==> config.mk <==
export PLATFORM = asap7
export DESIGN_NAME = cascaded_mod_counter_flat
export DESIGN_NICKNAME = d
export VERILOG_FILES = /design/src/rtl/counters_pkg.sv /design/src/rtl/cascaded_mod_counter_if.sv /design/src/rtl/mod_n_digit.sv /design/src/rtl/cascaded_mod_counter.sv /design/src/flat_wrapper.sv
export SDC_FILE = /design/constraint.sdc
export NUM_CORES = 1
export LEC_CHECK = 0
export ABC_AREA = 0
export CAP_MARGIN = 15
export CORE_UTILIZATION = 40
export CORNER = WC
export CTS_BUF_LIST = BUFx4_ASAP7_75t_R BUFx8_ASAP7_75t_R
export CTS_CLUSTER_DIAMETER = 8
export DETAILED_ROUTE_END_ITERATION = 10
export DONT_BUFFER_PORTS = 1
export GPL_TIMING_DRIVEN = 0
export PLACE_DENSITY = 0.66
export SETUP_SLACK_MARGIN = 2.0
export SYNTH_ARGS = -nofsm -noshare
export SYNTH_HDL_FRONTEND = slang
export SYNTH_SLANG_ARGS = --single-unit
export TNS_END_PERCENT = 20
==> constraint.sdc <==
# times in ps, capacitances in fF
create_clock -name clk -period 1230 [get_ports clk]
set_input_delay 61.5 -clock clk [delete_from_list [all_inputs] [get_ports clk]]
set_output_delay 61.5 -clock clk [all_outputs]
set_load 1 [all_outputs]
==> src/rtl/counters_pkg.sv <==
// counters_pkg
//   Shared definitions for the counter blocks.
//   clog2     : bit width needed to hold the values 0..n-1 (returns 1 for n=2)
//   DIR_UP    : value of 'up' that selects counting up
//   DIR_DOWN  : value of 'up' that selects counting down
package counters_pkg;

    localparam logic DIR_UP   = 1'b1;
    localparam logic DIR_DOWN = 1'b0;

    function automatic int clog2(input int n);
        int r;
        int v;
        r = 0;
        v = n - 1;
        while (v > 0) begin
            r = r + 1;
            v = v >> 1;
        end
        return r;
    endfunction

endpackage

==> src/rtl/cascaded_mod_counter_if.sv <==
// cascaded_mod_counter_if
//   Control and status bundle for cascaded_mod_counter.
//   en, up, load, din : driven by the controlling side (master)
//   q, tc, wrap, load_err : driven by the counter (slave)
//   Signalling: there is no valid/ready pair. Every input is a level that is
//   sampled on each rising clk edge; q, wrap and load_err are registered,
//   and tc is combinational from en, up and q.
interface cascaded_mod_counter_if #(
    parameter int MOD    = 10,
    parameter int DIGITS = 4
);
    import counters_pkg::*;

    localparam int W = clog2(MOD);

    logic                en;
    logic                up;
    logic                load;
    logic [DIGITS*W-1:0] din;
    logic [DIGITS*W-1:0] q;
    logic                tc;
    logic                wrap;
    logic                load_err;

    modport master (
        output en, up, load, din,
        input  q, tc, wrap, load_err
    );

    modport slave (
        input  en, up, load, din,
        output q, tc, wrap, load_err
    );

endinterface

==> src/rtl/mod_n_digit.sv <==
// mod_n_digit
//   One modulo-MOD digit of the cascaded counter.
//   clk, rst  : clock, synchronous active-high reset (q -> 0)
//   en_in     : step this cycle (already gated by the lower-digit carry chain)
//   up        : direction, DIR_UP / DIR_DOWN
//   load, d   : parallel load (caller only asserts load for an in-range d)
//   q         : digit value
//   terminal  : combinational, q is at the last value for the current direction
module mod_n_digit #(
    parameter int MOD = 10
) (
    input  logic                                 clk,
    input  logic                                 rst,
    input  logic                                 en_in,
    input  logic                                 up,
    input  logic                                 load,
    input  logic [counters_pkg::clog2(MOD)-1:0]  d,
    output logic [counters_pkg::clog2(MOD)-1:0]  q,
    output logic                                 terminal
);
    import counters_pkg::*;

    localparam int            W   = clog2(MOD);
    localparam logic [W-1:0]  TOP = W'(MOD - 1);

    logic [W-1:0] q_next;

    // Out-of-range values fold back into the legal range on the next step:
    // to 0 when counting up, to MOD-1 when counting down.
    always_comb begin
        q_next = q;
        if (up == DIR_UP) begin
            q_next = (q >= TOP) ? '0 : q + 1'b1;
        end else begin
            q_next = ((q == '0) || (q > TOP)) ? TOP : q - 1'b1;
        end
    end

    assign terminal = (up == DIR_UP) ? (q == TOP) : (q == '0);

    always_ff @(posedge clk) begin
        if (rst) begin
            q <= '0;
        end else if (load) begin
            q <= d;
        end else if (en_in) begin
            q <= q_next;
        end
    end

endmodule

==> src/rtl/cascaded_mod_counter.sv <==
// cascaded_mod_counter
//   DIGITS cascaded modulo-MOD digits, up/down, with validated parallel load.
//   clk, rst : clock, synchronous active-high reset
//   bus      : cascaded_mod_counter_if slave
//     en, up, load, din (in)  count enable, direction, load request, load value
//     q (out)                 packed count, digit i at [i*W +: W]
//     tc (out)                combinational terminal count (en and all digits terminal)
//     wrap (out)              registered pulse after an edge that saw tc without load
//     load_err (out)          registered pulse after a rejected load
module cascaded_mod_counter #(
    parameter int MOD    = 10,
    parameter int DIGITS = 4
) (
    input  logic                    clk,
    input  logic                    rst,
    cascaded_mod_counter_if.slave   bus
);
    import counters_pkg::*;

    localparam int W = clog2(MOD);

    logic [DIGITS-1:0] digit_ok;
    logic [DIGITS-1:0] term;
    logic [DIGITS-1:0] en_chain;
    logic [W-1:0]      q_d [DIGITS];
    logic              load_ok;
    logic              load_apply;

    // Range check is done one bit wider so MOD=16 does not truncate to 0.
    always_comb begin
        for (int i = 0; i < DIGITS; i++) begin
            digit_ok[i] = ({1'b0, bus.din[i*W +: W]} < (W+1)'(MOD));
        end
    end

    assign load_ok    = &digit_ok;
    assign load_apply = bus.load & load_ok;

    // A load request, accepted or rejected, suppresses counting that cycle.
    always_comb begin
        en_chain[0] = bus.en & ~bus.load;
        for (int i = 1; i < DIGITS; i++) begin
            en_chain[i] = en_chain[i-1] & term[i-1];
        end
    end

    for (genvar g = 0; g < DIGITS; g++) begin : g_digit
        mod_n_digit #(.MOD(MOD)) u_digit (
            .clk      (clk),
            .rst      (rst),
            .en_in    (en_chain[g]),
            .up       (bus.up),
            .load     (load_apply),
            .d        (bus.din[g*W +: W]),
            .q        (q_d[g]),
            .terminal (term[g])
        );
    end

    always_comb begin
        for (int i = 0; i < DIGITS; i++) begin
            bus.q[i*W +: W] = q_d[i];
        end
    end

    assign bus.tc = bus.en & (&term);

    always_ff @(posedge clk) begin
        if (rst) begin
            bus.wrap     <= 1'b0;
            bus.load_err <= 1'b0;
        end else begin
            bus.wrap     <= bus.tc & ~bus.load;
            bus.load_err <= bus.load & ~load_ok;
        end
    end

endmodule

==> src/flat_wrapper.sv <==
// flat-port wrapper written by rule: the top's interface ports become plain ports
module cascaded_mod_counter_flat import counters_pkg::*;
#(
    parameter int MOD    = 10,
    parameter int DIGITS = 4
)
  (clk, rst, bus_en, bus_up, bus_load, bus_din, bus_q, bus_tc, bus_wrap, bus_load_err);
  cascaded_mod_counter_if #(.MOD(MOD), .DIGITS(DIGITS)) bus_i ();
  input  logic clk;
  input  logic rst;
  input wire logic [$bits(bus_i.en)-1:0] bus_en;
  input wire logic [$bits(bus_i.up)-1:0] bus_up;
  input wire logic [$bits(bus_i.load)-1:0] bus_load;
  input wire logic [$bits(bus_i.din)-1:0] bus_din;
  output wire logic [$bits(bus_i.q)-1:0] bus_q;
  output wire logic [$bits(bus_i.tc)-1:0] bus_tc;
  output wire logic [$bits(bus_i.wrap)-1:0] bus_wrap;
  output wire logic [$bits(bus_i.load_err)-1:0] bus_load_err;
  assign bus_i.en = bus_en;
  assign bus_i.up = bus_up;
  assign bus_i.load = bus_load;
  assign bus_i.din = bus_din;
  assign bus_q = bus_i.q;
  assign bus_tc = bus_i.tc;
  assign bus_wrap = bus_i.wrap;
  assign bus_load_err = bus_i.load_err;
  cascaded_mod_counter #(.MOD(MOD), .DIGITS(DIGITS)) u_core (.clk(clk), .rst(rst), .bus(bus_i));
endmodule
==> impl_results.md, run 1 <==
* DRC at 0
* Vias in the first global route at 2079
* Clk Latency, worst-skew pair at 73 ps
* XOR/XNOR Fraction of Synth Area at 3.386%
* Wirelength per Cell at 2.022 um
* Startpoint types: flip-flop
* Compound-Gate Fraction of Synth Area at 33.40%
* Adder-cell share of the synthesized area at 0%
* Die ar. at 108.7 sq um
* Final slew viol count at 0
* Die width at 10.43 um
* FF+latch count, synth at 18
* TritonCTS clock tree: done
* Ratio of final minimum period to clock period at 41.44%
* RSZ-0062 raised after global routing: no
* M4 WL at 90 um
* Top_reg_cell synth: DFFHQNx1
* Yosys top cell by area: DFFHQNx1
* Worst R2R Path Depth at 8
* CP Capture Point: bus_tc
* Setup Buffers After CTS at 0
* Worst path required time at 1169 ps
* Yosys warns at 1
* DRT M2 WL at 240 um
* Slowest cell on crit path: DFFHQNx1
* Crit path from: u_core.g_digit[1].u_digit.q[0]$_SDFFE_PP0P_
* Crit path arrival time at 448 ps
* Buffers plus inverters on the worst setup path at 2
* Outcome: finished, final reports clean
* Worst setup EP type: output port
* CTS resizes at 0
* RD Place Congestion at 0.5526
* Stages on worst setup path at 5
* Post-Synthesis Cells at 256
* Diodes inserted at 0
* Critical path class: reg2out
* Die Ht at 10.43 um
* Max FO, Critical Path at 8
* # hold bufs at CTS at 0
* Cell Chain, Critical Path: INVx2 -> AND3x1 -> OA211x2 -> BUFx3 -> AND5x2
* Yosys cell types at 35
* Area delta synth->final at 7.236%
* Avg Synthesized Cell Area at 0.1110 sq um
* Setup violations, final at 0
* Vias post-DR at 2277
* DRC violation total after the first TritonRoute iteration at 51
* Most numerous cell in the Yosys netlist: AND3x1
* DR vias/cell at 7.138
* Flop-to-flop setup slack at 765 ps
* Final net count at 282
* Worst r2r src: u_core.g_digit[1].u_digit.q[0]$_SDFFE_PP0P_
* Pin count of the biggest net entering global routing at 11
* Actual slew at the worst max-slew pin at 99.85 ps
* # Max-Cap Violations at 0
* Worst Clk Skew at 3.074 ps
* Static leakage at 0.4023 uW
* Routed Antenna Nets at 0
* Ys async rst share at 0%
* Core Footprint at 67.80 sq um
* Simple-gate share of the synthesized area at 30.63%
* CTS max path bufs at 2
* I/O pin count at 40
* Slew headroom at 68.80%
* Hold Crit Class: in2reg
* Most frequent cells after synthesis: AND3x1 (26), AO21x1 (23), INVx1 (19), DFFHQNx1 (18), OR3x1 (18)
* Grt ovf at 0
* Clk root buf: BUFx4
* Mapped Area at 28.42 sq um
* All-Layer GR Usage at 7.245%
* TNS Setup at 0 ps
* Tot Pwr at 40.45 uW
* VDD IR max at 0.0003057 V
* Buffers on Ports at 0
* Top cell type's share of synthesized area at 18.47%
* Final min period at 509.7 ps
* Worst R2R End: u_core.g_digit[3].u_digit.q[0]$_SDFFE_PP0P_
* DPL Wire Length at 497.8 um
* Cell family with most CP delay: simple AND/OR/NAND/NOR gates
* Main combinational cell family by area after synthesis: compound AO/OA/AOI/OAI gates
* Initial Utilization at 41.91%
* Maximum clock rate at 1962 MHz
* Power Dens Cells at 1327 nW/um^2
* Worst hold margin at 7.190 ps
* Reg clk slew, reported paths at 32 ps
* Synth area leaders: DFFHQNx1 (18%), AND3x1 (8.0%), AO21x1 (7.1%)
* DRT Pass-1 Iters at 4
* Layout cell share with drive strength beyond 1 at 35.91%
* Worst path max stage delay at 117 ps
* # clock sinks at 18
* H-tree levels at 1
* Std-Cell Rows at 30
* Syn_nets at 277
* Register area share after synthesis at 18.47%
* CTS Buf Count at 3
* M3 Wirelength at 288 um
* WL final at 645 um
* Global-route wire length before repair at 1018 um
* Fin. Hold Viols at 0
-- per-layer routing --
metal,up-vias,track usage (%),part of all wire (%)
M4,18,3.400,14
M7,-,0,0
M1,919,-,-
M6,0,0,0
M2,1200,16.31,37
M3,140,13.27,45
M5,0,2.460,4.0
-- power by group --
| part | switching [uW] | total [uW] | internal (uW) | leakage, uW |
|---|---|---|---|---|
| sequential | 0.532 | 15.4 | 14.8 | 0.0473 |
| clock | 4.36 | 7.83 | 3.46 | 0.00495 |
| combinational | 8.42 | 17.2 | 8.44 | 0.350 |
| total | 13.3 | 40.4 | 26.7 | 0.402 |
-- registers in the layout (all words and copies together) (netlist names) --
| register | flops |
|---|---|
| u_core.g_digit.u_digit.q | 16 |
| u_core.bus.load_err | 1 |
| u_core.bus.wrap | 1 |
-- placed cells by master, fill, tap and decap left out, types with 3 or more instances in the layout --
cell,n
AND2x2,9
BUFx3,7
OR3x1,18
AND4x1,8
OA211x2,14
NOR2x1,13
INVx1,19
BUFx6f,3
AO32x1,6
OR2x2,6
NAND2x1,11
OAI21x1,9
AO221x1,5
DFFHQNx1,18
AO31x2,3
AO21x1,23
XOR2x2,4
INVx2,3
BUFx2,16
BUFx4,3
AOI21x1,3
AND3x1,26
OA21x2,15
-- worst reg2reg max path: stages, from the launching register on --
cell and delay, ps:
DFFHQNx1 117, INVx2 53, AND3x1 62, OA211x2 47, BUFx3 35, AND4x1 48
AO21x1 25, OA211x2 40, BUFx6f 24
-- through the flow --
step	util, %	std cells	worst slack, ps	cell area [sq um]
6_report	44.95	319	720.3	30.47
3_5_place_dp	44.49	316	767.2	30.17
5_1_grt	44.95	319	708.5	30.47
2_1_floorplan	-	256	797.6	28.42
3_3_place_gp	44.49	316	766.7	30.17
4_1_cts	44.95	319	719.7	30.47
-- final cells by class --
cell class                      instances  area [sq um]
Fill cell                             366         37.32
Multi-Input combinational cell        184         19.16
Sequential cell                        18         5.249
Buffer                                 29         2.712
Tap cell                               60         1.750
Inverter                               25         1.298
Clock buffer                            3        0.3062
-- logic make-up (layout without fill, tap and decap cells) --
logic type | Yosys count | after routing
AOI/OAI and AO/OA | 83 | 83
buffers and inverters | 54 | 57
DFF | 18 | 18
and+or+nand+nor | 95 | 95
xor gates and xnor gates | 6 | 6
-- worst min path at each step --
| stage | startpoint | end | slack (ps) | cells after the start |
|---|---|---|---|---|
| detailed placement | rst | u_core.g_digit[2].u_digit.q[3]$_SDFFE_PP0P_ | 90 | 2 |
| CTS | rst | u_core.g_digit[2].u_digit.q[3]$_SDFFE_PP0P_ | 6 | 2 |
| finish | rst | u_core.g_digit[2].u_digit.q[3]$_SDFFE_PP0P_ | 7 | 2 |
| floorplan | rst | u_core.g_digit[2].u_digit.q[3]$_SDFFE_PP0P_ | 87 | 2 |
| global route | rst | u_core.g_digit[2].u_digit.q[3]$_SDFFE_PP0P_ | 6 | 2 |
| global placement | rst | u_core.g_digit[2].u_digit.q[3]$_SDFFE_PP0P_ | 90 | 2 |
(Power assumes the default switching activity.)
==> run 2: changes to the inputs <==
clock period = 485 ps   (was 1230 ps; I/O delays follow)
==> run 2 against run 1 <==
Net effect: final cell count is 5.6% higher; clock skew is 0.30 ps higher; core utilization is 2.0 points higher; global-route usage is 0.18 points higher; worst hold slack worse by 3.3 ps; sequential power grew to 2.5 times the previous value; critical endpoint is now u_core.g_digit[3].u_digit.q[0]$_SDFFE_PP0P_.
==> impl_results.md, run 2 (synthesized netlist as in run 1, its figures left out) <==
* Switching share of power at 32.95% (was 32.90%)
* Clk Latency, worst-skew pair at 73 ps (about the same)
* Slew headroom at 68.32% (was 68.80%)
* TNS Setup at 0 ps (unchanged)
* RD Place Congestion at 0.5526 (unchanged)
* Critical path class: reg2reg (was reg2out)
* Cell Chain, Critical Path: BUFx12f -> INVx8 -> OR3x1 -> AO21x1 -> OR4x1 -> AO21x1 -> OA211x2 -> BUFx6f (was INVx2 -> AND3x1 -> OA211x2 -> BUFx3 -> AND5x2)
* TritonCTS clock tree: done (unchanged)
* Die Ht at 10.43 um (unchanged)
* Pin count of the biggest net entering global routing at 11 (unchanged)
* # Max-Cap Violations at 0 (unchanged)
* DPL Wire Length at 497.8 um (unchanged)
* DRC violation total after the first TritonRoute iteration at 50 (was 51)
* Reg power frac at 37.2% (was 38.1%)
* Ratio of final minimum period to clock period at 90.68%
* DRT Pass-1 Iters at 4 (unchanged)
* Hold Crit Class: in2reg (unchanged)
* Buffers on Ports at 0 (unchanged)
* Worst path max stage delay at 93 ps (was 117 ps)
* Most common cell on crit path: AO21x1
* Final non-filler cell total at 337 (was 319)
* # clock sinks at 18 (unchanged)
* Commonest non-fill, non-tap cell in the layout: BUFx2 (was AND3x1)
* Vias in the first global route at 2131 (was 2079)
* Die width at 10.43 um (unchanged)
* Wirelength per Cell at 1.976 um (was 2.022 um)
* Final net count at 300 (was 282)
* Worst path required time at 558 ps (was 1169 ps)
* Max FO, Critical Path at 8 (unchanged)
* H-tree levels at 1 (unchanged)
* Final min period at 439.8 ps
* Final slew viol count at 0 (unchanged)
* Clock share of power at 18.9% (was 19.3%)
* I/O pin count at 40 (unchanged)
* CTS max path bufs at 2 (unchanged)
* Fin. Hold Viols at 0 (unchanged)
* Gate power share at 43.8% (was 42.6%)
* Max FFs per register at 16 (unchanged)
* Outcome: finished, final reports clean (unchanged)
* Sw Pwr at 34.35 uW (was 13.31 uW)
* Top flop regs: u_core.g_digit.u_digit.q: 16 flops, u_core.bus.load_err: 1 flops, u_core.bus.wrap: 1 flops (unchanged)
* Slowest cell on crit path: DFFHQNx1 (unchanged)
* WL final at 666 um (was 645 um)
* Setup violations, final at 0 (unchanged)
* Diodes inserted at 0 (unchanged)
* DP Cell Count at 316 (unchanged)
* All-Layer GR Usage at 7.427% (was 7.245%)
* Largest Register: u_core.g_digit.u_digit.q (unchanged)
* RSZ-0062 raised after global routing: no (unchanged)
* Layout cell share with drive strength beyond 1 at 40.07% (was 35.91%)
* VDD IR max at 0.0007743 V (was 0.0003057 V)
* Std-Cell Rows at 30 (unchanged)
* Die ar. at 108.7 sq um (unchanged)
* Tot Pwr at 104.2 uW (was 40.45 uW)
* CTS Buf Count at 3 (unchanged)
* Grt ovf at 0 (unchanged)
* Initial Utilization at 41.91% (unchanged)
* Routed Antenna Nets at 0 (unchanged)
* Worst setup EP type: flip-flop (was output port)
* DRC at 0 (unchanged)
* Static leakage at 0.4243 uW (was 0.4023 uW)
* Startpoint types: flip-flop (unchanged)
* Actual slew at the worst max-slew pin at 101.4 ps (was 99.85 ps)
* DR vias/cell at 7.157 (was 7.138)
* CTS resizes at 0 (unchanged)
* Global-route wire length before repair at 1045 um (was 1018 um)
* Area delta synth->final at 11.91% (was 7.236%)
* Core Footprint at 67.80 sq um (unchanged)
* Pint at 69.48 uW (was 26.74 uW)
* Vias post-DR at 2412 (was 2277)
* Crit path arrival time at 513 ps (was 448 ps)
* Reg clk slew, reported paths at 32 ps (about the same)
* Worst Clk Skew at 3.374 ps (was 3.074 ps)
* Power Dens Cells at 3278 nW/um^2 (was 1327 nW/um^2)
* Maximum clock rate at 2274 MHz
* Clk root buf: BUFx4 (unchanged)
* Most frequent cells in the layout: BUFx2 (33), AND3x1 (26), AO21x1 (23) (was AND3x1 (26), AO21x1 (23), INVx1 (19))
run 2: changes by cell type in the layout (fill, tap and decap cells not counted), sizes merged:
cell | before | now
BUF | 32 | 50
run 2: metal layers:
metal	wire (um)	GRT usage, %	part of all wire (%)	vias up
M5	24	2.229	3.6	0
M6	0	0	0	0
M3	296	13.58	44	157
M7	0	0	0	-
M1	-	-	-	955
M2	263	17.66	39	1280
M4	81	2.735	12	20
run 2: layout make-up:
class,instances,area (sq um)
plain buffers,29,2.712
well taps,60,1.750
fillers,380,36.00
multi-input cells,184,19.16
clock buffers,3,0.3062
inverters,25,1.298
repair buffers,18,1.327
flip-flops and latches,18,5.249
run 2: repair_timing:
action,4_1_cts,5_1_grt
hold endpoints to repair,14,0
hold buffers,17,0
endpoints found under the setup margin,0,1
setup buffers,0,1
run 2: final timing paths:
check | startpoint | endpoint | slack (ps) | cells past startpoint
hold reg to reg | u_core.g_digit[2].u_digit.q[2]$_SDFFE_PP0P_ | u_core.g_digit[2].u_digit.q[2]$_SDFFE_PP0P_ | 132 | 3
setup / recovery | u_core.g_digit[0].u_digit.q[0]$_SDFFE_PP0P_ | u_core.g_digit[3].u_digit.q[0]$_SDFFE_PP0P_ | 45 | 8
setup reg to reg | u_core.g_digit[0].u_digit.q[0]$_SDFFE_PP0P_ | u_core.g_digit[3].u_digit.q[0]$_SDFFE_PP0P_ | 45 | 8
hold / removal | bus_din[5] | u_core.g_digit[1].u_digit.q[1]$_SDFFE_PP0P_ | 4 | 3
run 2: worst max-delay path, delay by kind of cell (launching register included):
kind | cells | cell delay (ps)
AOI/OAI and AO/OA | 3 | 136
buffers and inverters | 3 | 77
DFF | 1 | 93
and+or+nand+nor | 2 | 130
run 2: stage by stage:
step	hold WS, ps	area [sq um]	worst slack (ps)	util [%]
final	3.920	31.80	45.22	46.90
after global routing	4.764	31.80	36.12	46.90
after CTS	3.466	31.71	11.97	46.77
after detailed placement	52.77	30.17	22.23	44.49
after global placement	52.42	30.17	21.66	44.49
after floorplan	49.89	28.42	52.59	-
run 2: power groups by stage:
stage | combinational (uW) | clock [uW] | sequential, uW
floorplan | 39.0 | 0 | 40.1
global placement | 42.9 | 0 | 40.3
detailed placement | 43.0 | 0 | 40.3
CTS | 45.2 | 20.2 | 39.0
global route | 47.9 | 21.1 | 38.8
finish | 45.7 | 19.7 | 38.8
==> run 3: changes to the inputs <==
CORE_UTILIZATION = 45   (was 40)
PLACE_DENSITY = 0.71   (was 0.66)
RECOVER_POWER = 25   (was default)
==> run 3 against run 2 <==
Net effect: core utilization rose by 4.2 points; sequential share of layout area rose by 0.15 points; cell area fell by 0.87%; largest power group unchanged; clock-buffer cell count rose by 1; largest cell class unchanged; via count rose by 2.2%; sequential power barely moved; critical endpoint unchanged; die area fell by 9.0%; critical path depth did not move; flip-flop and latch count did not move.
==> impl_results.md, run 3 (synthesized netlist as in run 1, its figures left out) <==
* Placed Area at 30.11 sq um (was 30.17 sq um)
* Slowest cell on crit path: OR4x1 (was DFFHQNx1)
* Worst Clk Skew at 3.728 ps (was 3.374 ps)
* Diodes inserted at 0 (unchanged)
* DRT M2 WL at 259 um (was 263 um)
* WL final at 669 um (was 666 um)
* # clock sinks at 18 (unchanged)
* TritonCTS clock tree: done (unchanged)
* Setup violations, final at 0 (unchanged)
* Cell family with most CP delay: compound AO/OA/AOI/OAI gates (unchanged)
* Outcome: finished, final reports clean (unchanged)
* CTS max path bufs at 2 (unchanged)
* Ratio of final minimum period to clock period at 94.60% (was 90.68%)
* Worst r2r src: u_core.g_digit[0].u_digit.q[0]$_SDFFE_PP0P_ (unchanged)
* Global-route wire length before repair at 1053 um (was 1045 um)
* Routed Antenna Nets at 0 (unchanged)
* Fin. Hold Viols at 0 (unchanged)
* Reg clk slew, reported paths at 34 ps (was 32 ps)
* Top sig layer: M5 (unchanged)
* Worst path max stage delay at 79 ps (was 93 ps)
* Buffers on Ports at 0 (unchanged)
* Crit path arrival time at 534 ps (was 513 ps)
* Slew headroom at 67.25% (was 68.32%)
* Register Area at 5.249 sq um (unchanged)
* Grt ovf at 0 (unchanged)
* Critical path class: reg2reg (unchanged)
* Layout cell share with drive strength beyond 1 at 40.29% (was 40.07%)
* Maximum clock rate at 2179 MHz (was 2274 MHz)
* Final instance area at 31.52 sq um (was 31.80 sq um)
* RD Place Congestion at 0.5521 (was 0.5526)
* Commonest non-fill, non-tap cell in the layout: BUFx2 (unchanged)
* All-Layer GR Usage at 8.258% (was 7.427%)
* Max FO, Critical Path at 8 (unchanged)
* Worst setup EP type: flip-flop (unchanged)
* DRC at 0 (unchanged)
* I/O pin count at 40 (unchanged)
* Tot Pwr at 109.4 uW (was 104.2 uW)
* Flop-to-flop setup slack at 26 ps (was 45 ps)
* Die ar. at 98.92 sq um (was 108.7 sq um)
* DR vias/cell at 7.336 (was 7.157)
* Min-delay src: bus_din[5] (unchanged)
* Std-Cell Rows at 29 (was 30)
* Worst Hold End: u_core.g_digit[1].u_digit.q[1]$_SDFFE_PP0P_ (unchanged)
* Initial Utilization at 46.03% (was 41.91%)
* Vias in the first global route at 2155 (was 2131)
* Worst path required time at 561 ps (was 558 ps)
* Startpoint types: flip-flop (unchanged)
* DRC violation total after the first TritonRoute iteration at 40 (was 50)
* Power Dens Cells at 3472 nW/um^2 (was 3278 nW/um^2)
* Final net count at 300 (unchanged)
* Area delta synth->final at 10.93% (was 11.91%)
* Max FFs per register at 16 (unchanged)
* Buffers plus inverters on the worst setup path at 3 (unchanged)
* Top flop regs: u_core.g_digit.u_digit.q: 16 flops, u_core.bus.load_err: 1 flops, u_core.bus.wrap: 1 flops (unchanged)
* Core Footprint at 61.73 sq um (was 67.80 sq um)
* VDD IR max at 0.001050 V (was 0.0007743 V)
* # Max-Cap Violations at 0 (unchanged)
* Worst R2R Path Depth at 8 (unchanged)
* Static leakage at 0.4146 uW (was 0.4243 uW)
* Cell Chain, Critical Path: BUFx2 -> INVx8 -> OR3x1 -> AO21x1 -> OR4x1 -> AO21x1 -> OA211x2 -> BUFx6f (was BUFx12f -> INVx8 -> OR3x1 -> AO21x1 -> OR4x1 -> AO21x1 -> OA211x2 -> BUFx6f)
* Final slew viol count at 0 (unchanged)
* Fill cells at 349 (was 380)
* TNS Setup at 0 ps (unchanged)
* DPL Wire Length at 492.1 um (was 497.8 um)
* Multi-input logic area at 19.16 sq um (unchanged)
* Die Ht at 9.946 um (was 10.43 um)
* Clk root buf: BUFx4 (unchanged)
* DRT Pass-1 Iters at 4 (unchanged)
* H-tree levels at 1 (unchanged)
* Clk Latency, worst-skew pair at 74 ps (was 73 ps)
* M3 Wirelength at 305 um (was 296 um)
* Most frequent cells in the layout: BUFx2 (38), AND3x1 (26), AO21x1 (23) (was BUFx2 (33), AND3x1 (26), AO21x1 (23))
* Wirelength per Cell at 1.991 um (was 1.976 um)
* Actual slew at the worst max-slew pin at 104.8 ps (was 101.4 ps)
* Vias post-DR at 2465 (was 2412)
* Hold Path Depth at 3 (unchanged)
* Final min period at 458.8 ps (was 439.8 ps)
* Most common cell on crit path: AO21x1 (unchanged)
* Die width at 9.946 um (was 10.43 um)
* RSZ-0062 raised after global routing: no (unchanged)
* CTS resizes at 0 (unchanged)
* Pin count of the biggest net entering global routing at 11 (unchanged)
* Hold Crit Class: in2reg (unchanged)
* CTS Buf Count at 3 (unchanged)
* M4 WL at 83 um (was 81 um)
* Post-layout util at 51.06% (was 46.90%)
* Largest Register: u_core.g_digit.u_digit.q (unchanged)
* Worst R2R End: u_core.g_digit[3].u_digit.q[0]$_SDFFE_PP0P_ (unchanged)
-- run 3: routing by layer --
layer	track usage (%)	up-vias
M7	0	-
M6	0	0
M5	1.855	0
M4	2.688	18
M3	15.11	177
M2	20.50	1314
M1	-	956
-- run 3: worst max path at each step --
stage | from | cells past startpoint | slack, ps | end
finish | u_core.g_digit[0].u_digit.q[0]$_SDFFE_PP0P_ | 8 | 26 | u_core.g_digit[3].u_digit.q[0]$_SDFFE_PP0P_
global route | u_core.g_digit[0].u_digit.q[0]$_SDFFE_PP0P_ | 8 | 16 | u_core.g_digit[3].u_digit.q[0]$_SDFFE_PP0P_
CTS | u_core.g_digit[1].u_digit.q[0]$_SDFFE_PP0P_ | 5 | 13 | bus_tc
detailed placement | u_core.g_digit[1].u_digit.q[0]$_SDFFE_PP0P_ | 8 | 23 | u_core.g_digit[3].u_digit.q[0]$_SDFFE_PP0P_
global placement | u_core.g_digit[1].u_digit.q[0]$_SDFFE_PP0P_ | 8 | 22 | u_core.g_digit[3].u_digit.q[0]$_SDFFE_PP0P_
floorplan | u_core.g_digit[1].u_digit.q[0]$_SDFFE_PP0P_ | 8 | 53 | u_core.g_digit[3].u_digit.q[0]$_SDFFE_PP0P_
-- run 3: layout make-up --
type,instances,area share (%)
tap,58,5.365
buffer,29,7.401
sequential,18,16.65
timing repair buffer,18,4.163
inverter,25,4.117
clock buffer,4,1.526
multi-input combinational,184,60.78
-- run 3: through the flow --
stage	instances	hold slack, ps	setup slack, ps
after global routing	336	3.875	15.73
after CTS	335	2.411	13.39
after detailed placement	314	51.50	22.99
after floorplan	256	49.89	52.59
after global placement	314	51.14	22.21
final	336	0.8722	26.17
-- run 3: what timing repair did --
item,in CTS,in global routing
endpoints found under the setup margin,0,1
hold buffers,17,0
hold endpoints to repair,14,0
setup buffers,0,1
-- run 3: worst min-delay path, delay by kind of cell --
kind            cells  cell delay, ps
compound gates      1              30
buf+inv             1              23
simple gates        1              22
-- run 3: report_power, final --
part | switching (uW) | leakage, uW | internal (uW)
combinational | 22.4 | 0.359 | 22.1
clock | 11.9 | 0.00825 | 14.2
sequential | 0.963 | 0.0473 | 37.6
total | 35.2 | 0.415 | 73.8
